### src/rtl/ez8_prog_loader.sv
// ============================================================================
// ez8_prog_loader : serial frame loader for the EZ8 instruction memory
// Optional inter-byte timeout enabled by macro EZ8_LOADER_TIMEOUT_EN.
// Revision: 1.0
// ============================================================================
`default_nettype none

module ez8_prog_loader #(
   parameter int unsigned RESET_HOLD     = 16,
   parameter int unsigned TIMEOUT_CYCLES = 5000000
) (
   input  logic        clk,
   input  logic        reset,
   input  logic [7:0]  rx_data,
   input  logic        rx_valid,
   output logic        rx_ready,
   output logic [11:0] instr_writeaddr,
   output logic [15:0] instr_writedata,
   output logic        instr_write_en,
   output logic        cpu_pause,
   output logic        cpu_hold,
   output logic        busy,
   output logic        error
);

   typedef enum logic [2:0] {
      S_IDLE    = 3'd0,
      S_LEN_HI  = 3'd1,
      S_LEN_LO  = 3'd2,
      S_DATA_HI = 3'd3,
      S_DATA_LO = 3'd4,
      S_CHECK   = 3'd5,
      S_DONE    = 3'd6,
      S_ERROR   = 3'd7
   } state_t;

   localparam logic [7:0]  c_HOLD_LAST = 8'(RESET_HOLD - 1);
   localparam logic [23:0] c_TMO       = 24'(TIMEOUT_CYCLES);

   state_t      r_state, w_next;
   logic [7:0]  r_len_hi, r_data_hi, r_csum, r_hold;
   logic [12:0] r_len, r_words;
   logic [11:0] r_addr, r_waddr;
   logic [15:0] r_wdata, w_len;
   logic        r_error, r_we;
   logic        w_accept, w_sync, w_len_bad, w_last_word, w_timeout;

   assign rx_ready    = (r_state != S_DONE);
   assign w_accept    = rx_valid & rx_ready;
   assign w_sync      = w_accept & (rx_data == 8'hA5);
   assign w_len       = {r_len_hi, rx_data};
   assign w_len_bad   = (w_len == 16'd0) || (w_len > 16'd4096);
   assign w_last_word = ((r_words + 13'd1) == r_len);

`ifdef EZ8_LOADER_TIMEOUT_EN
   logic [23:0] r_tmo;
   logic        w_timed;

   assign w_timed   = (r_state == S_LEN_HI) || (r_state == S_LEN_LO) ||
                      (r_state == S_DATA_HI) || (r_state == S_DATA_LO) ||
                      (r_state == S_CHECK);
   assign w_timeout = w_timed & ~w_accept & (r_tmo == (c_TMO - 24'd1));

   always_ff @(posedge clk) begin
      if (reset || !w_timed || w_accept) r_tmo <= 24'd0;
      else                               r_tmo <= r_tmo + 24'd1;
   end
`else
   logic w_unused_tmo;
   assign w_unused_tmo = ^c_TMO;
   assign w_timeout    = 1'b0;
`endif

   always_ff @(posedge clk) begin
      if (reset) r_state <= S_IDLE;
      else       r_state <= w_next;
   end

   always_comb begin
      w_next = r_state;
      case (r_state)
         S_IDLE, S_ERROR: if (w_sync)   w_next = S_LEN_HI;
         S_LEN_HI:        if (w_accept) w_next = S_LEN_LO;
         S_LEN_LO:        if (w_accept) w_next = w_len_bad ? S_ERROR : S_DATA_HI;
         S_DATA_HI:       if (w_accept) w_next = S_DATA_LO;
         S_DATA_LO:       if (w_accept) w_next = w_last_word ? S_CHECK : S_DATA_HI;
         S_CHECK:         if (w_accept) w_next = (rx_data == r_csum) ? S_DONE : S_ERROR;
         S_DONE:          if (r_hold == 8'd0) w_next = S_IDLE;
         default:         w_next = S_IDLE;
      endcase
      if (w_timeout) w_next = S_ERROR;
   end

   always_ff @(posedge clk) begin
      if (reset) begin
         r_len_hi  <= 8'd0;
         r_data_hi <= 8'd0;
         r_csum    <= 8'd0;
         r_hold    <= 8'd0;
         r_len     <= 13'd0;
         r_words   <= 13'd0;
         r_addr    <= 12'd0;
         r_waddr   <= 12'd0;
         r_wdata   <= 16'd0;
         r_error   <= 1'b0;
         r_we      <= 1'b0;
      end else begin
         r_we <= 1'b0;
         case (r_state)
            S_IDLE, S_ERROR: if (w_sync) begin
               r_error <= 1'b0;
               r_addr  <= 12'd0;
               r_csum  <= 8'd0;
               r_words <= 13'd0;
            end
            S_LEN_HI:  if (w_accept) r_len_hi <= rx_data;
            S_LEN_LO:  if (w_accept) r_len <= w_len[12:0];
            S_DATA_HI: if (w_accept) begin
               r_data_hi <= rx_data;
               r_csum    <= r_csum + rx_data;
            end
            S_DATA_LO: if (w_accept) begin
               r_we    <= 1'b1;
               r_wdata <= {r_data_hi, rx_data};
               r_waddr <= r_addr;
               r_addr  <= r_addr + 12'd1;
               r_words <= r_words + 13'd1;
               r_csum  <= r_csum + rx_data;
            end
            S_CHECK:   if (w_accept) r_hold <= c_HOLD_LAST;
            S_DONE:    if (r_hold != 8'd0) r_hold <= r_hold - 8'd1;
            default:   ;
         endcase
         // Every path into ERROR (bad length, bad checksum, timeout) flags it here.
         if (w_next == S_ERROR) r_error <= 1'b1;
      end
   end

   assign instr_write_en  = r_we;
   assign instr_writeaddr = r_waddr;
   assign instr_writedata = r_wdata;
   assign cpu_pause       = (r_state != S_IDLE);
   assign cpu_hold        = (r_state != S_IDLE);
   assign busy            = (r_state != S_IDLE) && (r_state != S_ERROR);
   assign error           = r_error;

endmodule

`default_nettype wire

### config.mk
export PLATFORM = asap7
export DESIGN_NAME = ez8_prog_loader
export DESIGN_NICKNAME = d
export VERILOG_FILES = /design/src/rtl/ez8_prog_loader.sv
export SDC_FILE = /design/constraint.sdc
export NUM_CORES = 1
export LEC_CHECK = 0
export ABC_AREA = 1
export ABC_CLOCK_PERIOD_IN_PS = 505
export BUFFER_PORTS_ARGS = -buffer_cell BUFx2_ASAP7_75t_R
export CORE_MARGIN = 1
export CORE_UTILIZATION = 60
export CORNER = BC
export CTS_BUF_LIST = BUFx8_ASAP7_75t_R
export CTS_CLUSTER_DIAMETER = 40
export DETAILED_ROUTE_END_ITERATION = 8
export PLACE_DENSITY = 0.9
export SYNTH_ARGS = -nofsm -noshare
export SYNTH_HDL_FRONTEND = slang
export SYNTH_SLANG_ARGS = --single-unit
### constraint.sdc
# times in ps, capacitances in fF
create_clock -name clk -period 505 [get_ports clk]
set_input_delay 25.25 -clock clk [delete_from_list [all_inputs] [get_ports clk]]
set_output_delay 25.25 -clock clk [all_outputs]
set_load 1 [all_outputs]
* Yosys cells after proc, flatten, opt, wreduce, memory -nomap -nowiden
Index checks and enable logic that the tools add are counted.
Operators by class: $add $sub $neg 4, order comparisons 1, equality and inequality tests 18, mux-type cells 27, bitwise gates (word level) 3, reduce and logical (&&, ||, !) cells 23
Operators by type and width (count):
- 2-to-1 mux 8 bit | 4
- one-hot mux 8 bit (2 select lines) | 2
- 2-to-1 mux 3 bit | 9
- 2-to-1 mux 13 bit | 2
- one-hot mux 13 bit (2 select lines) | 1
- 2-to-1 mux 12 bit | 2
- one-hot mux 12 bit (2 select lines) | 1
- one-hot mux 3 bit (7 select lines) | 1
- > comparator 16 x 13 -> 1 bit, second input constant | 1
- zero test 16 bit | 1
- == test 3 bit, second input constant | 5
- adder 13 x 1 -> 13 bit, second input constant | 1
- == test 13 bit | 1
- adder 12 x 1 -> 12 bit, second input constant | 1
- AND reduction 2 bit | 5
- nonzero test 2 bit | 5
- AND reduction 3 bit | 3
- adder 8 bit | 1
- == test 8 bit | 1
- == test 8 bit, second input constant | 1
- zero test 8 bit | 1
- != test 2 bit, second input constant | 4
- nonzero test 8 bit | 1
- subtractor 8 x 1 -> 8 bit, second input constant | 1
- 12 further kinds | 21
Word-level totals: bits in registers 103, bits of input ports 11, output and inout port bits 34, word-level logic and storage cells 88

* Depth between registers and ports, before layout
depth after elaboration 8, gate-level depth with buffers 14, depth with buffers taken out 14

* Worst setup path before layout
OpenSTA, ideal clock, no wires.
path type reg-to-reg, from register r_csum[0], to register r_csum[6], library setup time 10.1 ps, data arrival time 260.0 ps, required time 494.9 ps, path slack 234.9 ps, cell stages (with the launch flop) 14, path buffers 0, clock period less this slack 270.1 ps, path through DFFHQNx1 INVx1 NAND2x1 FAx1 INVx1 FAx1 FAx1 INVx1 FAx1 INVx1 FAx1 FAx1 AO21x1 OA211x2
On the way: longest elaborated chain between the ends 3
RTL lines:
- start, declared | RTL line 41 | logic [7:0] r_len_hi, r_data_hi, r_csum, r_hold;
- start signal, assigned | RTL line 120 | r_csum <= r_csum + rx_data;
- start signal, assigned | RTL line 128 | r_csum <= r_csum + rx_data;
- adder 8 bit | RTL line 120, 128
- 2-to-1 mux 8 bit | RTL line 118, 122
- one-hot mux 8 bit (2 select lines) | RTL line 109 | case (r_state)
Every way passes these cells. The select of a mux whose other input is x is not followed. A chain may end at the register's enable or synchronous reset.

* Final worst setup path
from register r_state[2], to register r_words[12]
On the way: longest elaborated chain between the ends 5, elaborated cells on any way between the ends 12, those cells by class eq/ne: 5; mux: 1; bitwise: 2; reduce/logical: 4
RTL lines:
- start, declared | RTL line 40 | state_t r_state, w_next;
- start signal, assigned | RTL line 76 | else r_state <= w_next;
- != test 3 bit | RTL line 48 | assign rx_ready = (r_state != S_DONE);
- AND 1 bit | RTL line 49 | assign w_accept = rx_valid & rx_ready;
- AND 1 bit | RTL line 50 | assign w_sync = w_accept & (rx_data == 8'hA5);
- != test 2 bit (no line)
- AND reduction 3 bit (no line)
- end signal, assigned | RTL line 127 | r_words <= r_words + 13'd1;
- end, declared | RTL line 42 | logic [12:0] r_len, r_words;
Several ways; a longest one is shown, not always the timed one.

==> key figures <==
STA
  • Clk_skew: 4.52 ps
  • Hold Vio Cnt, Final: 0
  • Finish-stage setup viols: 0
  • Setup TNS: 0 ps
  • Slew margin rel.: 33.1%
  • Fin crit share: 58.7%
  • Worst Setup Slack, final: 208 ps
  • Actual slew at the worst max-slew pin: 214 ps
  • RSZ-0062 raised after global routing: false
  • FMAX: 3370 MHz
  • Final Slew Violations: 0
  • Min Tclk post-route: 297 ps

Setup path
  • Crit Path Class: flip-flop to flip-flop
  • Critical path arrival: 337 ps
  • Setup crit end kind: flip-flop
  • CP Data Required Time: 546 ps
  • Startpoint Class: flip-flop
  • Worst Path Max Fanout: 44

Synth
  • Synth unique cells: 36
  • Yosys reg bits: 103
  • Post-synth top area share: 36.3%
  • Syn Area/Cell: 0.125 um2
  • Ranking of synthesized cells by area: DFFHQNx1 (36%), OA21x2 (10%), INVx1 (6.3%)
  • Register area share after synthesis: 36.3%
  • Yosys warning count: 1
  • Synth async-reset ratio: 0%
  • Synth top cells by count: INVx1 (119), DFFHQNx1 (103), OA21x2 (85)
  • Post-Synthesis Cells: 662
  • Yosys top cell by area: DFFHQNx1
  • Synth Cell Area: 82.7 um2
  • Prevailing post-synth register cell: DFFHQNx1
  • Synthesized net count: 679
  • Top-count cell post-synth: INVx1

Cells and area
  • Layout fillers: 642
  • Diodes inserted: 0
  • Proportion of layout cells with a drive suffix above 1: 35.8%
  • Area Overhead vs Synth: 6.86%
  • Fin area: 88.4 um2
  • Nets: 705

Clock network
  • Clk Tree Root Cell: BUFx8
  • CTS sink cnt: 103
  • CTS tree: done
  • H-tree depth: 3
  • Clk Latency, worst-skew pair: 44 ps
  • Worst-case clock buffer depth: 2
  • CTS Hold Bufs: 0
  • CTS buffer count: 9
  • Post-cts resize count: 0
  • Post-CTS Setup Bufs: 0
  • CTS clk-pin slew, worst paths: 19 ps

Die
  • Die height: 13.7 um
  • Die area: 189 um2
  • Top Ports: 45
  • Core box area: 135 um2
  • Initial core utilization: 61.1%
  • # rows: 43
  • Die Width: 13.7 um

Placed design
  • DP Area: 85.9 um2
  • Gpl congestion: 0.538
  • HPWL after DPL: 1.05 mm
  • I/O Buffers: 44
  • Place WS: 208 ps

Power and ir drop
  • Leakage: 61.2 nW
  • Design Power: 0.542 mW
  • Pwr Density: 6130 nW/um2
  • Max VDD drop: 2090 uV

Routing
  • DR DRC count: 0
  • Initial DRC count: 149
  • Routed len/inst: 1.82 um
  • Via count: 5464
  • DRT Wirelength: 1.42 mm
  • Antenna viol nets, final: 0
  • Vias per cell: 7.01
  • First-pass DRT Iterations: 4

Status
  • Status: finished clean

Global route
  • All-Layer GR Usage: 9.52%
  • Grt total ovfl: 0
  • Pin count of the biggest net entering global routing: 85
  • Vias in the first global route: 5219
  • First-pass GRT wire length: 2.37 mm

Run
  • Max-cap violations: 0

Min path
  • Hold Path Class: input port to flip-flop
through the flow:
stage          hold WS [ps]  utilization [%]  instances
2_1_floorplan          30.8                -        662
3_3_place_gp           35.9             63.4        763
3_5_place_dp           36.5             63.4        763
4_1_cts                2.63             65.3        779
5_1_grt                2.00             65.3        779
6_report              0.548             65.3        779
sequential cells by signal, summed over array words and instances, names as in the netlist:
name             flops
instr_writedata     16
r_len               13
r_words             13
instr_writeaddr     12
r_addr              12
r_csum               8
r_data_hi            8
r_hold               8
r_len_hi             8
r_state              3
error                1
instr_write_en       1
cell families (layout without fill, tap and decap cells):
kind of cell | Yosys count | count (layout) | share of synthesized area [%]
adders and majority gates | 6 | 6 | 1.48
xor gates and xnor gates | 28 | 28 | 5.45
AOI/OAI and AO/OA | 189 | 189 | 24.9
DFF | 103 | 103 | 36.3
buffers and inverters | 158 | 189 | 10.2
and+or+nand+nor | 178 | 178 | 21.6
power breakdown:
part           switching [mW]  internal (mW)  total, mW
clock network           0.116         0.0977      0.213
registers            0.000290          0.307      0.307
logic                  0.0143        0.00695     0.0212
critical path, stage by stage, from the launching register on:
cell,delay [ps]
DFFHQNx1,46
INVx2,18
AND3x1,29
AND2x2,50
INVx1,28
NAND2x2,33
INVx2,25
AO32x1,31
AND2x2,15
layout by cell type, fill, tap and decap left out, types with 13 or more instances in the layout:
cell type    n
DFFHQNx1   103
NAND2x1     59
XOR2x2      27
BUFx2       44
AOI21x1     24
INVx1      119
NOR2x1      39
OA211x2     26
OAI21x1     21
OA21x2      85
AO21x1      17
NAND3x1     13
AND2x2      23
AND3x1      16
layout make-up:
class | count | area, um2 | area share, %
multi-input cells | 401 | 44.2 | 50.0
flip-flops and latches | 103 | 30.0 | 34.0
inverters | 128 | 5.82 | 6.58
repair buffers | 45 | 3.30 | 3.73
well taps | 86 | 2.51 | 2.84
clock buffers | 10 | 1.75 | 1.98
clock inverters | 6 | 0.744 | 0.841
path summary, 6_finish.rpt:
path / start / endpoint / slack (ps) / depth (start not counted)
worst max-delay path: r_state[2]$_SDFF_PP0_ / r_words[12]$_SDFFE_PP0P_ / 208 / 8
worst min-delay path: reset / r_addr[11]$_SDFFE_PP0P_ / 0.5 / 2
worst max register to register: r_state[2]$_SDFF_PP0_ / r_words[12]$_SDFFE_PP0P_ / 208 / 8
worst min register to register: instr_writeaddr[1]$_SDFFE_PP0P_ / instr_writeaddr[1]$_SDFFE_PP0P_ / 37 / 1
layer usage:
layer  share of wire, %  wire (um)  track usage, %
M2                   36        517            21.0
M3                   52        737            20.2
M4                  8.5        120            1.85
M5                  3.0         43            3.13
M6                    0          0               0
M7                    0          0               0
(Power assumes the default switching activity.)
